### config.mk
export PLATFORM = asap7
export DESIGN_NAME = reaction_timer_multi_flat
export DESIGN_NICKNAME = d
export VERILOG_FILES = /design/src/rtl/reaction_timer_multi_pkg.sv /design/src/rtl/reaction_timer_multi_if.sv /design/src/rtl/reaction_timer_multi_bcd_counter.sv /design/src/rtl/reaction_timer_multi.sv /design/src/flat_wrapper.sv
export SDC_FILE = /design/constraint.sdc
export NUM_CORES = 1
export LEC_CHECK = 0
export BUFFER_PORTS_ARGS = -buffer_cell BUFx2_ASAP7_75t_R
export CORE_MARGIN = 0.5
export CORE_UTILIZATION = 45
export CORNER = TC
export CTS_CLUSTER_DIAMETER = 20
export CTS_CLUSTER_SIZE = 16
export DETAILED_ROUTE_END_ITERATION = 10
export HOLD_SLACK_MARGIN = 5.0
export RECOVER_POWER = 100
export SLEW_MARGIN = 20
export SYNTH_ARGS = -nofsm -noshare
export SYNTH_HDL_FRONTEND = slang
export SYNTH_SLANG_ARGS = --single-unit
### constraint.sdc
# times in ps, capacitances in fF
create_clock -name clk -period 516 [get_ports clk]
set_input_delay 103.2 -clock clk [delete_from_list [all_inputs] [get_ports clk]]
set_output_delay 103.2 -clock clk [all_outputs]
set_load 2 [all_outputs]
### src/rtl/reaction_timer_multi_pkg.sv
// Shared types and constants for the reaction timer: FSM state encoding,
// BCD digit width and small elaboration-time helpers.
package reaction_timer_multi_pkg;

    localparam int BCD_W = 4;

    typedef enum logic [2:0] {
        ST_IDLE = 3'd0,
        ST_ARM  = 3'd1,
        ST_GO   = 3'd2,
        ST_DONE = 3'd3,
        ST_FOUL = 3'd4
    } state_e;

    function automatic int win_width(input int n);
        return (n > 1) ? $clog2(n) : 1;
    endfunction

    // Maximal-length Fibonacci tap masks (bit k set = stage k+1 feeds back).
    function automatic logic [15:0] lfsr_taps(input int w);
        case (w)
            8:       return 16'h00B8;
            9:       return 16'h0110;
            10:      return 16'h0240;
            11:      return 16'h0500;
            12:      return 16'h0829;
            13:      return 16'h100D;
            14:      return 16'h2015;
            15:      return 16'h6000;
            default: return 16'hD008;
        endcase
    endfunction

endpackage

### src/rtl/reaction_timer_multi_if.sv
// Player-facing signal bundle of the reaction timer plus a debug view of the FSM.
interface reaction_timer_multi_if
    import reaction_timer_multi_pkg::*;
#(
    parameter int N_PLAYERS = 2,
    parameter int N_DIGITS  = 4
);
    localparam int WIN_W  = win_width(N_PLAYERS);
    localparam int TIME_W = BCD_W * N_DIGITS;

    // No valid/ready here: start, btn are levels acted on at their rising edge,
    // hs_clear is a one-cycle pulse, new_best is a one-cycle pulse, the rest are levels.
    logic              start;
    logic [N_PLAYERS-1:0] btn;
    logic              hs_clear;
    logic              stim_led;
    logic [TIME_W-1:0] bcd_time;
    logic [TIME_W-1:0] bcd_best;
    logic [WIN_W-1:0]  winner;
    logic              foul;
    logic              overflow;
    logic              new_best;
    state_e            dbg_state;

    modport master (
        output start, btn, hs_clear,
        input  stim_led, bcd_time, bcd_best, winner, foul, overflow, new_best, dbg_state
    );

    modport slave (
        input  start, btn, hs_clear,
        output stim_led, bcd_time, bcd_best, winner, foul, overflow, new_best, dbg_state
    );
endinterface

### src/rtl/reaction_timer_multi_bcd_counter.sv
// Multi-digit BCD up-counter with same-cycle carry ripple; holds at all-9s.
module bcd_counter
    import reaction_timer_multi_pkg::*;
#(
    parameter int N_DIGITS = 4
) (
    input  logic                      clk,
    input  logic                      rst,
    input  logic                      clr_i,
    input  logic                      inc_i,
    output logic [BCD_W*N_DIGITS-1:0] value_o,
    output logic                      sat_o
);
    localparam logic [BCD_W*N_DIGITS-1:0] ALL9 = {N_DIGITS{4'h9}};

    logic [BCD_W*N_DIGITS-1:0] cnt_q, cnt_d;
    logic                      carry;

    assign value_o = cnt_q;
    assign sat_o   = (cnt_q == ALL9);

    always_comb begin
        cnt_d = cnt_q;
        carry = inc_i && !sat_o;
        for (int i = 0; i < N_DIGITS; i++) begin
            if (carry) begin
                if (cnt_q[BCD_W*i +: BCD_W] == 4'd9) begin
                    cnt_d[BCD_W*i +: BCD_W] = 4'd0;
                end else begin
                    cnt_d[BCD_W*i +: BCD_W] = cnt_q[BCD_W*i +: BCD_W] + 4'd1;
                    carry = 1'b0;
                end
            end
        end
        if (clr_i) begin
            cnt_d = '0;
        end
    end

    always_ff @(posedge clk or posedge rst) begin
        if (rst) begin
            cnt_q <= '0;
        end else begin
            cnt_q <= cnt_d;
        end
    end
endmodule

### src/rtl/reaction_timer_multi.sv
// Multi-player reaction timer: random arm delay, stimulus lamp, BCD timing,
// foul detection and best-score tracking.
module reaction_timer_multi
    import reaction_timer_multi_pkg::*;
#(
    parameter int N_PLAYERS    = 2,
    parameter int N_DIGITS     = 4,
    parameter int TICK_DIV     = 50000,
    parameter int LFSR_W       = 12,
    parameter int MIN_DELAY_MS = 500
) (
    input logic                   clk,
    input logic                   reset,
    reaction_timer_multi_if.slave bus
);
    localparam int WIN_W  = win_width(N_PLAYERS);
    localparam int TIME_W = BCD_W * N_DIGITS;
    localparam int TICK_W = $clog2(TICK_DIV);
    localparam int DLY_W  = $clog2(MIN_DELAY_MS + (1 << LFSR_W)) + 1;
    localparam logic [LFSR_W-1:0] TAPS = LFSR_W'(lfsr_taps(LFSR_W));
    localparam logic [TIME_W-1:0] ALL9 = {N_DIGITS{4'h9}};

    state_e               state_q, state_d;
    logic [LFSR_W-1:0]    lfsr_q, lfsr_d;
    logic [TICK_W-1:0]    tick_cnt_q, tick_cnt_d;
    logic [DLY_W-1:0]     dly_q, dly_d;
    logic                 start_prev_q;
    logic [N_PLAYERS-1:0] btn_prev_q;
    logic [WIN_W-1:0]     winner_q, winner_d;
    logic                 overflow_q, overflow_d;
    logic [TIME_W-1:0]    best_q, best_d;
    logic                 new_best_q, new_best_d;

    logic                 tick;
    logic                 start_rise;
    logic [N_PLAYERS-1:0] btn_rise;
    logic [WIN_W-1:0]     first_idx;
    logic                 cnt_clr, cnt_inc;
    logic [TIME_W-1:0]    time_val;
    logic                 time_sat;

    assign start_rise = bus.start & ~start_prev_q;
    assign btn_rise   = bus.btn & ~btn_prev_q;
    assign tick       = (tick_cnt_q == TICK_W'(TICK_DIV - 1));
    assign lfsr_d     = {lfsr_q[LFSR_W-2:0], ^(lfsr_q & TAPS)};

    // Scan downward so the lowest-indexed pressing player is the final write.
    always_comb begin
        first_idx = '0;
        for (int i = N_PLAYERS - 1; i >= 0; i--) begin
            if (btn_rise[i]) begin
                first_idx = WIN_W'(i);
            end
        end
    end

    bcd_counter #(.N_DIGITS(N_DIGITS)) u_time (
        .clk    (clk),
        .rst    (reset),
        .clr_i  (cnt_clr),
        .inc_i  (cnt_inc),
        .value_o(time_val),
        .sat_o  (time_sat)
    );

    always_comb begin
        state_d    = state_q;
        dly_d      = dly_q;
        winner_d   = winner_q;
        overflow_d = overflow_q;
        best_d     = best_q;
        new_best_d = 1'b0;
        cnt_clr    = 1'b0;
        cnt_inc    = 1'b0;
        case (state_q)
            ST_IDLE, ST_DONE, ST_FOUL: begin
                if (start_rise) begin
                    state_d    = ST_ARM;
                    dly_d      = DLY_W'(MIN_DELAY_MS) + DLY_W'(lfsr_q);
                    cnt_clr    = 1'b1;
                    overflow_d = 1'b0;
                    winner_d   = '0;
                end
            end
            ST_ARM: begin
                if (|btn_rise) begin
                    state_d  = ST_FOUL;
                    winner_d = first_idx;
                end else if (tick) begin
                    if (dly_q <= DLY_W'(1)) begin
                        state_d = ST_GO;
                    end else begin
                        dly_d = dly_q - DLY_W'(1);
                    end
                end
            end
            ST_GO: begin
                // A press beats a coincident tick, so the final time excludes it.
                if (|btn_rise) begin
                    state_d  = ST_DONE;
                    winner_d = first_idx;
                    if ((time_val < best_q) || (best_q == ALL9)) begin
                        best_d     = time_val;
                        new_best_d = 1'b1;
                    end
                end else if (tick) begin
                    if (time_sat) begin
                        state_d    = ST_DONE;
                        overflow_d = 1'b1;
                    end else begin
                        cnt_inc = 1'b1;
                    end
                end
            end
            default: state_d = ST_IDLE;
        endcase
        if (bus.hs_clear) begin
            best_d     = ALL9;
            new_best_d = 1'b0;
        end
    end

    // Divider restarts on every state entry so each phase begins on a full ms.
    assign tick_cnt_d = ((state_d != state_q) || tick) ? '0 : tick_cnt_q + TICK_W'(1);

    always_ff @(posedge clk or posedge reset) begin
        if (reset) begin
            state_q      <= ST_IDLE;
            lfsr_q       <= LFSR_W'(1);
            tick_cnt_q   <= '0;
            dly_q        <= '0;
            start_prev_q <= 1'b0;
            btn_prev_q   <= '0;
            winner_q     <= '0;
            overflow_q   <= 1'b0;
            best_q       <= ALL9;
            new_best_q   <= 1'b0;
        end else begin
            state_q      <= state_d;
            lfsr_q       <= lfsr_d;
            tick_cnt_q   <= tick_cnt_d;
            dly_q        <= dly_d;
            start_prev_q <= bus.start;
            btn_prev_q   <= bus.btn;
            winner_q     <= winner_d;
            overflow_q   <= overflow_d;
            best_q       <= best_d;
            new_best_q   <= new_best_d;
        end
    end

    assign bus.stim_led  = (state_q == ST_GO);
    assign bus.foul      = (state_q == ST_FOUL);
    assign bus.bcd_time  = time_val;
    assign bus.bcd_best  = best_q;
    assign bus.winner    = winner_q;
    assign bus.overflow  = overflow_q;
    assign bus.new_best  = new_best_q;
    assign bus.dbg_state = state_q;
endmodule
### src/flat_wrapper.sv
// flat-port wrapper written by rule: the top's interface ports become plain ports
module reaction_timer_multi_flat import reaction_timer_multi_pkg::*;
#(
    parameter int N_PLAYERS    = 2,
    parameter int N_DIGITS     = 4,
    parameter int TICK_DIV     = 50000,
    parameter int LFSR_W       = 12,
    parameter int MIN_DELAY_MS = 500
)
  (clk, reset, bus_start, bus_btn, bus_hs_clear, bus_stim_led, bus_bcd_time, bus_bcd_best, bus_winner, bus_foul, bus_overflow, bus_new_best, bus_dbg_state);
  reaction_timer_multi_if #(.N_PLAYERS(N_PLAYERS), .N_DIGITS(N_DIGITS)) bus_i ();
  input logic clk;
  input logic reset;
  input wire logic [$bits(bus_i.start)-1:0] bus_start;
  input wire logic [$bits(bus_i.btn)-1:0] bus_btn;
  input wire logic [$bits(bus_i.hs_clear)-1:0] bus_hs_clear;
  output wire logic [$bits(bus_i.stim_led)-1:0] bus_stim_led;
  output wire logic [$bits(bus_i.bcd_time)-1:0] bus_bcd_time;
  output wire logic [$bits(bus_i.bcd_best)-1:0] bus_bcd_best;
  output wire logic [$bits(bus_i.winner)-1:0] bus_winner;
  output wire logic [$bits(bus_i.foul)-1:0] bus_foul;
  output wire logic [$bits(bus_i.overflow)-1:0] bus_overflow;
  output wire logic [$bits(bus_i.new_best)-1:0] bus_new_best;
  output wire logic [$bits(bus_i.dbg_state)-1:0] bus_dbg_state;
  assign bus_i.start = bus_start;
  assign bus_i.btn = bus_btn;
  assign bus_i.hs_clear = bus_hs_clear;
  assign bus_stim_led = bus_i.stim_led;
  assign bus_bcd_time = bus_i.bcd_time;
  assign bus_bcd_best = bus_i.bcd_best;
  assign bus_winner = bus_i.winner;
  assign bus_foul = bus_i.foul;
  assign bus_overflow = bus_i.overflow;
  assign bus_new_best = bus_i.new_best;
  assign bus_dbg_state = bus_i.dbg_state;
  reaction_timer_multi #(.N_PLAYERS(N_PLAYERS), .N_DIGITS(N_DIGITS), .TICK_DIV(TICK_DIV), .LFSR_W(LFSR_W), .MIN_DELAY_MS(MIN_DELAY_MS)) u_core (.clk(clk), .reset(reset), .bus(bus_i));
endmodule
==> results of run 1 <==
-- power by group through the flow --
stage                     Sequential (W)  Combinational (W)  Clock [W]
final                           0.000188           0.000121   0.000113
after global routing            0.000190           0.000128   0.000121
after CTS                       0.000188           0.000122   0.000115
after detailed placement        0.000192           0.000121          0
after global placement          0.000192           0.000120          0
after floorplan                 0.000183           0.000113          0
-- how the worst max path moves through the flow --
stage                                              start                               endpoint  slack [ps]  cells after the start
floorplan                                          reset     u_core.bus.bcd_best[0]$_DFFE_PP1P_          82                      1
global placement         u_core.tick_cnt_q[14]$_DFF_PP0_  u_core.u_time.value_o[15]$_DFFE_PP0P_         122                      7
detailed placement  u_core.u_time.value_o[5]$_DFFE_PP0P_     u_core.bus.bcd_best[6]$_DFFE_PP0P_         115                      7
CTS                 u_core.u_time.value_o[5]$_DFFE_PP0P_    u_core.bus.bcd_best[10]$_DFFE_PP0P_         110                      7
global route           u_core.bus.dbg_state[2]$_DFF_PP0_  u_core.u_time.value_o[11]$_DFFE_PP0P_          89                      8
finish                 u_core.bus.dbg_state[2]$_DFF_PP0_  u_core.u_time.value_o[11]$_DFFE_PP0P_         102                      8
-- cell type report --
class,count,share of cell area (%)
multi-input combinational,326,44.0
sequential,83,38.7
tie,83,4.46
timing repair buffer,49,4.39
tap,92,3.30
inverter,60,3.23
clock buffer,9,1.13
clock inverter,7,0.789
-- registers in the layout, summed over array words and instances, names as in the netlist, 2 cells and up --
signal,count
u_core.btn_prev_q,2
u_core.bus.bcd_best,16
u_core.bus.dbg_state,3
u_core.dly_q,14
u_core.lfsr_q,12
u_core.tick_cnt_q,16
u_core.u_time.value_o,16
-- worst max-delay path, stage by stage (launching register included) --
cell                     delay [ps]
DFFASRHQNx1_ASAP7_75t_R          86
INVx1_ASAP7_75t_R                40
OR3x1_ASAP7_75t_R                41
AO21x1_ASAP7_75t_R               42
BUFx2_ASAP7_75t_R                43
OA31x2_ASAP7_75t_R               49
OR5x1_ASAP7_75t_R                56
XNOR2x1_ASAP7_75t_R              14
AND2x2_ASAP7_75t_R               22
-- placed cells by master (no fill, tap or decap), types with 6 or more instances in the layout --
master,count
OR2x2_ASAP7_75t_R,8
AOI22x1_ASAP7_75t_R,6
OAI21x1_ASAP7_75t_R,14
AOI21x1_ASAP7_75t_R,14
BUFx2_ASAP7_75t_R,49
XOR2x2_ASAP7_75t_R,11
TIEHIx1_ASAP7_75t_R,83
DFFASRHQNx1_ASAP7_75t_R,83
AO21x1_ASAP7_75t_R,32
XNOR2x2_ASAP7_75t_R,20
NAND2x1_ASAP7_75t_R,24
OR3x1_ASAP7_75t_R,25
AND2x2_ASAP7_75t_R,37
AND4x1_ASAP7_75t_R,19
INVx1_ASAP7_75t_R,60
OR4x1_ASAP7_75t_R,8
AND3x1_ASAP7_75t_R,21
OA21x2_ASAP7_75t_R,17
NOR2x1_ASAP7_75t_R,6
BUFx4_ASAP7_75t_R,9
OA211x2_ASAP7_75t_R,18
-- metal layers --
metal,part of all wire (%),up-vias
M7,0,-
M6,0,0
M5,2.1,0
M4,6.4,34
M3,51,230
M2,40,2856
M1,-,1865
-- stage by stage --
step                      instances  setup slack, ps  area, µm²  hold WS [ps]  util, %
after floorplan                 574             82.0       75.5          50.6        -
after global placement          693              122       79.9          54.3     51.2
after detailed placement        693              115       79.9          54.2     51.2
after CTS                       709              110       81.5          36.5     52.2
after global routing            709             88.8       81.4          34.1     52.1
final                           709              102       81.4          39.0     52.1
-- kinds of logic (layout without fill, tap and decap cells) --
logic type | count (synthesis) | count (layout) | share of synthesized area, %
XOR/XNOR | 35 | 35 | 7.89
buffers and inverters | 82 | 125 | 6.33
adder cells (fa/ha/maj) | 1 | 1 | 0.183
other | 1 | 83 | 0.0609
flip-flops | 83 | 83 | 43.8
AND/OR/NAND/NOR | 167 | 167 | 21.9
AO/OA/AOI/OAI | 123 | 123 | 19.9
==> run summary, run 1 <==
The run finished, with violations left. The final reports fail on max-slew violations. The M3 usage in global routing is 19.9%.

The part of the total power dissipated in sequential elements is 44.5%, and the final-report hold violation count is 0. The analysis attributes to cell leakage a power of 62.0 nW. The synthesized flop and latch total is 83. The commonest cells after synthesis are DFFASRHQNx1_ASAP7_75t_R, INVx1_ASAP7_75t_R, AND2x2_ASAP7_75t_R, AO21x1_ASAP7_75t_R, OR3x1_ASAP7_75t_R. The launch point of the worst hold path is bus_btn[0]. The count of nets left with antenna violations once routing finished came out at 0. The number of setup violations in the final report is 0, and the power dissipated by switching net loads is 0.000170 W. The worst-case hold path end point was u_core.btn_prev_q[0]$_DFF_PP0_. For this run, the detailed router's first-pass iteration total came to 4.

The worst setup path is launched from a flop. The net count of the finished layout is 618. The critical path is of the reg -> reg type.

Net switching is 40.3% of the power. Layout cell share with drive strength beyond 1: 30.5%. The minimum clock period after layout came out at 414 ps. The first global-routing pass estimated 2260 µm of wire.

The routed wire length was 1410 µm; the M2 capacity usage during global routing was 23.1%. The sequential cells in the finished layout cover a total of 31.5 µm². After global routing, the most crowded layer is M2. TritonCTS built the clock tree. After detailed routing, the M4 layer carries 90 µm of wire. The design draws 0.000422 W.

In this run the worst hold path is classified as in -> reg. Hold repair after CTS inserted 0 buffers. The clock passes through at most 2 buffers. Buffers inserted during clock tree synthesis total 9. The clock net in this run drives a total of 83 sinks.

The H-tree was split into 3 levels. The critical path endpoint category was a flop. The global router's overall resource usage came out at 9.73%.

Across all register-to-register paths, the minimum setup slack is 102 ps. The filler cells instantiated in the layout total 870. The die is 13.6 µm wide. The number of slew-limit violations in the final report came out at 41. The count of port buffers added during placement works out to 45. The tools report the clock tree root driver cell as BUFx4_ASAP7_75t_R. The average wire per standard cell is 1.99 µm, and the total congestion overflow after global routing is 0. Summed over all nets, the half-perimeter wirelength after detailed placement is 1030 µm.

Per report_power, the clock group accounts for 26.8% of the total. Post-CTS timing repair inserted 0 buffers for setup. Counting cells, the worst reg-to-reg path comes to 8. The number of instances on the worst hold path works out to 1.

The tools report the count of antenna diodes in the layout as 0. The detailed-route vias per instance is 7.03, and the worst slew margin relative to its limit is -21.7%. The arrival time at the worst endpoint was 463 ps; the cell row count was 46. The total core area is 156 µm². The die covers 186 µm².

The endpoint identified for the worst register-to-register timing path is u_core.u_time.value_o[11]$_DFFE_PP0P_. At the later pin of the worst-skew pair, clock insertion delay measures 67 ps. The synthesized netlist cell count was 492; the critical-path maximum fanout was 10.

After clock tree synthesis, the clock-pin slew on the worst setup and hold paths is 27 ps. Adding up every negative setup slack in the final design gives 0 ps. The share of total power in combinational logic was 28.7%; the combined area of all synthesized cells was 71.9 µm². At the pin with the least slew margin, the transition time is 390 ps. The number of vias after detailed routing came out at 4,985.

Worst setup skew after layout: 5.79 ps. The run gives 1.64 mV as the maximum ir drop on the vdd rail. Setup repair after global routing left no endpoint under its margin.

Detailed routing placed a total of 718 µm of wire on M3. Entering global routing, the biggest net connects 41 pins. The detailed router's first-iteration violation count is 78.

In the post-synthesis netlist, the cell with the most instances is DFFASRHQNx1_ASAP7_75t_R. For the post-cts repair resize count, the log shows 0. In the synthesized netlist the dominant register cell turns out to be DFFASRHQNx1_ASAP7_75t_R. Dividing the synthesized area by the synthesized cell count gives 0.146 µm². M2 wire length: 570 µm.

Compared with the post-synthesis result, the final layout area differs by 13.2%. The share of synthesized flip-flops with an asynchronous set or reset works out to 100%. In this run the biggest area consumer among cell types represents 43.8% of the synthesized area. Summing the sequential cell areas from Yosys gives 43.8% of the chip area. For the number of warnings issued by yosys, the log shows 1.

The tools report the highest achievable clock rate as 2410 MHz. The cell type with the largest total area after synthesis is DFFASRHQNx1_ASAP7_75t_R. Power spread over the standard cell area amounts to 5190 nW/µm².

The launching point of the worst reg2reg path is u_core.bus.dbg_state[2]$_DFF_PP0_. The portion of the clock cycle consumed by the worst path in the final layout came out at 80.3%. The internal power summed over all cells is 0.000252 W. Ranked by total cell area, the synthesized netlist is headed by DFFASRHQNx1_ASAP7_75t_R, AND2x2_ASAP7_75t_R, XNOR2x2_ASAP7_75t_R, AO21x1_ASAP7_75t_R, INVx1_ASAP7_75t_R. In this run the count of I/O pins placed on the die edge is 46. The number of different library cells used by synthesis comes to 44. The area occupied by multi-input gates is 35.8 µm², and the routability congestion estimate is 0.564. The via count of the first global-routing pass was 4,592; the global routing usage on M4 was 2.19%. After detailed routing, the number of remaining DRC violations is 0. The required time reported for the critical path endpoint was 565 ps; the vertical extent of the die was 13.6 µm. The initial cell density of the core is 46.0%.

Max-cap violations in this run came to 0.
Power figures use the tool's default switching activity.
==> inputs of run 2 (changes only) <==
==> constraint.sdc (replaced) <==
# times in ps, capacitances in fF
create_clock -name clk -period 416 [get_ports clk]
set_input_delay 83.2 -clock clk [delete_from_list [all_inputs] [get_ports clk]]
set_output_delay 83.2 -clock clk [all_outputs]
set_load 2 [all_outputs]
==> run 2 against run 1 <==
  * The flow now finishes without violations
  * Worst setup slack got worse by 82 ps
  * Critical endpoint is now u_core.u_time.value_o[15]$_DFFE_PP0P_
  * Hold slack lost 16 ps
  * Combinational power is 32% higher
  * Highest routed layer unchanged
  * Register-to-register slack worse by 82 ps
  * First-iteration DRC count up 71%
  * Clock-buffer cell count up 3
  * Wire length up 1.7%
==> run summary, run 2 (synthesized netlist as in run 1, its figures left out) <==
The average wire per standard cell is 1.99 µm (+0.15%), and the pin slew with the least headroom to its limit is 257 ps (-133 ps). The total setup buffers inserted after CTS is 0 (unchanged), and the minimum clock period after layout is 397 ps (-17.9 ps). The final standard cell utilization of the core came out at 52.9% (+0.80 points). The vertical extent of the die works out to 13.6 µm (unchanged). The layout cell share with drive strength beyond 1 was 31.7% (+1.2 points); the portion of the clock cycle consumed by the worst path in the final layout was 95.3% (+15 points).

The tools report the worst slew margin relative to its limit as 19.7% (+41 points). The final-report hold violation count is 0 (unchanged). The flow ran to the end, and the final reports show no timing, DRC or antenna violations. The worst setup skew after layout came out at 4.63 ps (-1.15 ps). The launching point of the worst reg2reg path was u_core.tick_cnt_q[15]$_DFF_PP0_. The routed wire length is 1430 µm (+1.7%), and the number of nets still failing antenna checks after routing is 0 (unchanged).

Compared with the post-synthesis result, the final layout area differs by 14.9%. For the detailed placement HPWL, the log shows 1060 µm (+2.5%). TritonCTS built the clock tree. STA classifies the critical path startpoint as a flop.

For the via count of the first global-routing pass, the log shows 4,724 (+2.9%). The die outline area came out at 186 µm² (unchanged). The startpoint identified for the worst hold timing path is bus_btn[1]. The areal power density over the cells was 6520 nW/µm² (+26%); the global router's overall resource usage was 9.93% (+0.19 points).

The post-cts repair resize count is 0 (unchanged). The worst-case clock buffer depth is 2 (unchanged), and the detailed-route vias per instance is 7.15 (+1.7%). The number of detailed-routing iterations run before antenna repair was 4 (unchanged); the count of antenna diodes in the layout was 0 (unchanged).

For the placed standard-cell area, the log shows 81.3 µm² (+1.7%). The critical path endpoint category was a flop. The total negative slack for setup checks was 0 ps (unchanged).

The tools report the top-level I/O count as 46 (unchanged). The number of buffers inserted by hold repair at cts was 0 (unchanged). The top cell types in the final layout, fill and taps aside, are DFFASRHQNx1_ASAP7_75t_R, TIEHIx1_ASAP7_75t_R, INVx1_ASAP7_75t_R, BUFx2_ASAP7_75t_R, AND2x2_ASAP7_75t_R. The run gives 0 (unchanged) as the number of setup violations in the final report. The worst setup path is of the reg -> reg kind. Setup repair after global routing left no endpoint under its margin. The run gives 82.6 µm² (+1.5%) as the post-layout instance area.

The first-pass GRT wire length was 2310 µm (+2.2%). The filler cell count is 866 (-0.46%), and the number of remaining DRC errors is 0 (unchanged). The static leakage came out at 64.5 nW (+4.0%). The maximum ir drop on the vdd rail is 1.88 mV (+15%). The logs give 0 (unchanged) for the total congestion overflow after global routing and 2520 MHz (+4.5%) for the highest achievable clock rate. The most critical setup path has its startpoint at u_core.tick_cnt_q[15]$_DFF_PP0_. The logs give 156 µm² (unchanged) for the total core area and 3 (unchanged) for the H-tree depth. The run gives 0 (unchanged) as the count of maximum capacitance violations. The path class of the tightest hold or removal check is in -> reg. The cell row count was 46 (unchanged); the detailed router's first-iteration violation count was 133 (+71%).

The initial cell density of the core was 46.0% (unchanged). The clock-pin slew on the worst setup and hold paths was 24 ps (-3 ps); the CTS buffer count was 9 (unchanged). The largest net degree at the start of global routing came out at 48 (+17%). The number of vias after detailed routing is 5,147 (+3.2%). Required time reported for the critical path endpoint: 464 ps (-101 ps).

The worst hold slack was 22.5 ps (-16.5 ps). For the clock latency of the later-clocked register in the worst-skew pair, the log shows 65 ps (-2 ps). Number of slew-limit violations in the final report: 0 (-100%). CTS placed an instance of BUFx4_ASAP7_75t_R at the clock tree root. Routability congestion estimate: 0.565 (+0.16%). The critical-path maximum fanout works out to 9 (-1). The sink count of the clock tree was 83 (unchanged). The arrival time at the worst endpoint is 445 ps (-19 ps), and the horizontal die dimension is 13.6 µm (unchanged).

The run gives 632 (+2.3%) as the net count reported at finish. The count of port buffers added during placement was 45 (unchanged).
[run 2: path summary, 6_finish.rpt]
kind                       slack, ps                                     to  depth (start not counted)
min                               22         u_core.btn_prev_q[1]$_DFF_PP0_                          1
max                               19  u_core.u_time.value_o[15]$_DFFE_PP0P_                          7
min in group asynchronous         78  u_core.u_time.value_o[11]$_DFFE_PP0P_                          2
max in group asynchronous        148         u_core.btn_prev_q[0]$_DFF_PP0_                          3
max reg2reg                       19  u_core.u_time.value_o[15]$_DFFE_PP0P_                          7
min reg2reg                       51             u_core.lfsr_q[2]$_DFF_PP0_                          1
[run 2: routing by layer]
metal / part of all wire, % / GRT usage (%) / up-vias / routed length, µm
M4: 7.4 / 1.82 / 35 / 106
M3: 51 / 20.6 / 274 / 730
M7: 0 / 0 / - / 0
M5: 2.2 / 2.97 / 0 / 31
M2: 39 / 23.0 / 2945 / 564
M1: - / - / 1893 / -
M6: 0 / 0 / 0 / 0
[run 2: metrics by stage]
step	cells	setup WS [ps]	power, W
floorplan	574	1.97	0.000368
global placement	707	29.1	0.000393
detailed placement	707	24.1	0.000397
CTS	720	17.9	0.000543
global route	720	8.32	0.000559
finish	720	19.4	0.000539
[run 2: final cells by class]
| cell class | count | area [µm²] | share of cell area, % |
|---|---|---|---|
| Multi-Input combinational cell | 326 | 35.8 | 43.4 |
| Sequential cell | 83 | 31.5 | 38.1 |
| Timing Repair Buffer | 63 | 4.78 | 5.79 |
| Tie cell | 83 | 3.63 | 4.39 |
| Tap cell | 92 | 2.68 | 3.25 |
| Inverter | 60 | 2.62 | 3.18 |
| Clock buffer | 12 | 1.53 | 1.85 |
| Clock inverter | 1 | 0.0729 | 0.0882 |
[run 2: power by group]
group	total [W]	internal (W)	leakage (nW)	switching, W
combinational	0.000160	0.0000740	49.4	0.0000857
sequential	0.000230	0.000195	13.0	0.0000351
clock	0.000149	0.0000701	2.07	0.0000784
total	0.000539	0.000339	64.5	0.000199
[run 2: critical path, stage by stage, from the launching register on]
cell and delay [ps]:
DFFASRHQNx1_ASAP7_75t_R 73, OR4x1_ASAP7_75t_R 42, OR4x1_ASAP7_75t_R 51, OR4x1_ASAP7_75t_R 56
OR3x1_ASAP7_75t_R 60, OR5x1_ASAP7_75t_R 60, XNOR2x1_ASAP7_75t_R 16, AND2x4_ASAP7_75t_R 22
==> inputs of run 3 (changes only) <==
--- a/config.mk
+++ b/config.mk
@@ -7,12 +7,13 @@
 export LEC_CHECK = 0
 export BUFFER_PORTS_ARGS = -buffer_cell BUFx2_ASAP7_75t_R
 export CORE_MARGIN = 0.5
-export CORE_UTILIZATION = 45
+export CORE_UTILIZATION = 55
 export CORNER = TC
 export CTS_CLUSTER_DIAMETER = 20
 export CTS_CLUSTER_SIZE = 16
 export DETAILED_ROUTE_END_ITERATION = 10
 export HOLD_SLACK_MARGIN = 5.0
+export PLACE_DENSITY = 0.76
 export RECOVER_POWER = 100
 export SLEW_MARGIN = 20
 export SYNTH_ARGS = -nofsm -noshare
==> run 3 against run 2 <==
  * The flow now finishes with violations (max-slew violations)
  * Via count grew 1.8%
  * Sequential power is essentially flat
  * Design area shrank 0.18%
  * Clock skew shrank 0.20 ps
  * Core utilization grew 11 points
  * Critical path type unchanged
  * Highest routed layer unchanged
==> run summary, run 3 (synthesized netlist as in run 1, its figures left out) <==
The vertical extent of the die was 12.4 µm (-8.9%); the total placed cells including tap cells was 697 (-1.4%). The portion of the clock cycle consumed by the worst path in the final layout works out to 95.0% (-0.32 points). The signal on the critical path passes through OR4x1, OR4x1, OR4x1, OR3x1, OR5x1, XNOR2x1, AND2x4. The minimum clock period after layout was 395 ps (-1.34 ps); the count of antenna diodes in the layout was 0 (unchanged).

The worst setup skew after layout came out at 4.43 ps (-0.202 ps). The number of buffers inserted by hold repair at cts was 0 (unchanged); the required time reported for the critical path endpoint was 465 ps (about the same). The tools report the worst-case clock buffer depth as 2 (unchanged). Among cell families on the critical path, the largest total delay comes from simple AND/OR/NAND/NOR gates. The first-pass GRT wire length is 2290 µm (-0.91%), and the average wire per standard cell is 1.97 µm (-0.71%). The logs give 630 (-0.32%) for the net count reported at finish and 83 (unchanged) for the sink count of the clock tree. The maximum ir drop on the vdd rail came out at 2.44 mV (+30%). The number of vias after detailed routing came out at 5,241 (+1.8%).

The run gives 20.8 ps (+1.34 ps) as the worst setup slack after layout. The most frequent cell on the critical path is OR4x1_ASAP7_75t_R. The run gives 444 ps (about the same) as the arrival time at the worst endpoint. The H-tree depth came out at 3 (unchanged). The highest achievable clock rate is 2530 MHz (+0.34%), and the detailed router's first-iteration violation count is 124 (-6.8%). For the number of standard cells in the final layout excluding fillers, the log shows 713 (-0.97%). The cell row count was 42 (-8.7%); the delay of the slowest cell on the worst path was 72 ps (about the same).

The filler cell count was 701 (-19%); the die outline area was 155 µm² (-17%). The logs give 0.563 (-0.28%) for the routability congestion estimate and 2.71% (+0.89 points) for the global routing usage on M4. Number of setup violations in the final report: 0 (unchanged).

Among all stages on the critical path, the largest delay is contributed by DFFASRHQNx1_ASAP7_75t_R. The overall power after layout is 0.000545 W (+1.2%), and the clock latency of the later-clocked register in the worst-skew pair is 64 ps (about the same). Setup repair after global routing left no endpoint under its margin. Top-level I/O count: 46 (unchanged). The tools report the startpoint type of the worst setup path as a flop.

The pin slew with the least headroom to its limit was 352 ps (+94.8 ps). The run finished, with violations left. The number of slew-limit violations in the final report came out at 37 (+37). The final reports fail on max-slew violations.

The static leakage is 64.5 nW (about the same). The tools report the critical path endpoint category as a flop. The total core area was 129 µm² (-18%); the global router's overall resource usage was 11.8% (+1.9 points).

The horizontal die dimension is 12.4 µm (-8.9%), and the setup slack at placement is 29.4 ps (+5.30 ps). The layout cell share with drive strength beyond 1 is 31.8% (+0.11 points). The critical path buffer and inverter count is 0 (unchanged). The final-report hold violation count was 0 (unchanged). The clock tree root driver cell was BUFx4_ASAP7_75t_R. The class of the most critical hold timing path is in -> reg. For the largest net degree at the start of global routing, the log shows 37 (-23%). The count of maximum capacitance violations was 0 (unchanged). The post-cts repair resize count was 0 (unchanged); the clock-pin slew on the worst setup and hold paths was 25 ps (about the same). The type of the worst setup path was reg -> reg. The detailed placement HPWL was 1040 µm (-1.6%); the worst slew margin relative to its limit was -9.87% (-30 points).

The logs give 28.9% (+5.8 points) for the M2 capacity usage during global routing and 55.9% (+9.9 points) for the initial cell density of the core. The areal power density over the cells is 6610 nW/µm² (+1.4%), and the total setup buffers inserted after CTS is 0 (unchanged). The detailed-route vias per instance works out to 7.35 (+2.8%). TritonCTS built the clock tree. The via count of the first global-routing pass is 4,632 (-1.9%), and the routed wire length is 1410 µm (-1.7%). The tools report the number of remaining DRC errors as 0 (unchanged). Highest-utilization routing layer at the global route stage: M2. The total congestion overflow after global routing is 0 (unchanged).

In the layout the commonest cells are DFFASRHQNx1_ASAP7_75t_R, TIEHIx1_ASAP7_75t_R, INVx1_ASAP7_75t_R, BUFx2_ASAP7_75t_R, AND2x2_ASAP7_75t_R. The tools report the total negative slack for setup checks as 0 ps (unchanged). Relative to the synthesized area, the layout overhead comes to 14.7%.

The worst hold slack came out at 22.4 ps (-0.129 ps). The run gives 9 (unchanged) as the CTS buffer count. The M3 usage in global routing was 23.7% (+3.1 points). The count of port buffers added during placement is 45 (unchanged), and the critical-path maximum fanout is 9 (unchanged). The number of nets still failing antenna checks after routing is 0 (unchanged). The number of detailed-routing iterations run before antenna repair is 4 (unchanged).
run 3: cell types whose count changed in the layout (fill, tap and decap cells not counted), sizes merged:
cell,previous run,this run
INV,61,63
BUF,75,74
run 3: through the flow:
stage	util, %	instance area (µm²)
after CTS	64.3	82.7
after global placement	62.8	80.8
after detailed placement	62.8	80.8
after floorplan	-	75.5
final	64.1	82.5
after global routing	64.1	82.5
run 3: metal layers:
metal | share of wire, % | vias to the layer above | wire length (µm)
M7 | 0 | - | 0
M6 | 0 | 0 | 0
M5 | 1.8 | 0 | 26
M4 | 9.0 | 28 | 127
M3 | 51 | 331 | 725
M2 | 38 | 2992 | 529
M1 | - | 1890 | -
run 3: power breakdown:
group          internal, W  switching, W  leakage (nW)
Sequential        0.000195     0.0000361          13.0
Clock            0.0000758     0.0000806          2.33
Combinational    0.0000727     0.0000847          49.2
Total             0.000344      0.000201          64.5
run 3: final timing paths:
path	cells past startpoint	slack, ps	startpoint	endpoint
setup / recovery	7	21	u_core.tick_cnt_q[15]$_DFF_PP0_	u_core.u_time.value_o[15]$_DFFE_PP0P_
hold / removal	1	22	bus_start	u_core.start_prev_q$_DFF_PP0_
setup reg to reg	7	21	u_core.tick_cnt_q[15]$_DFF_PP0_	u_core.u_time.value_o[15]$_DFFE_PP0P_
hold reg to reg	1	50	u_core.lfsr_q[1]$_DFF_PP0_	u_core.lfsr_q[2]$_DFF_PP0_
max in group asynchronous	3	127	reset	u_core.bus.winner$_DFFE_PP0P_
min in group asynchronous	2	105	reset	u_core.bus.bcd_best[10]$_DFFE_PP0P_
run 3: layout make-up:
class	count	area, µm²	share of cell area, %
tie cells	83	3.63	4.40
clock buffers	13	1.65	2.00
repair buffers	61	4.61	5.59
inverters	60	2.62	3.18
flip-flops and latches	83	31.5	38.2
well taps	84	2.45	2.97
clock inverters	3	0.219	0.265
multi-input cells	326	35.8	43.4
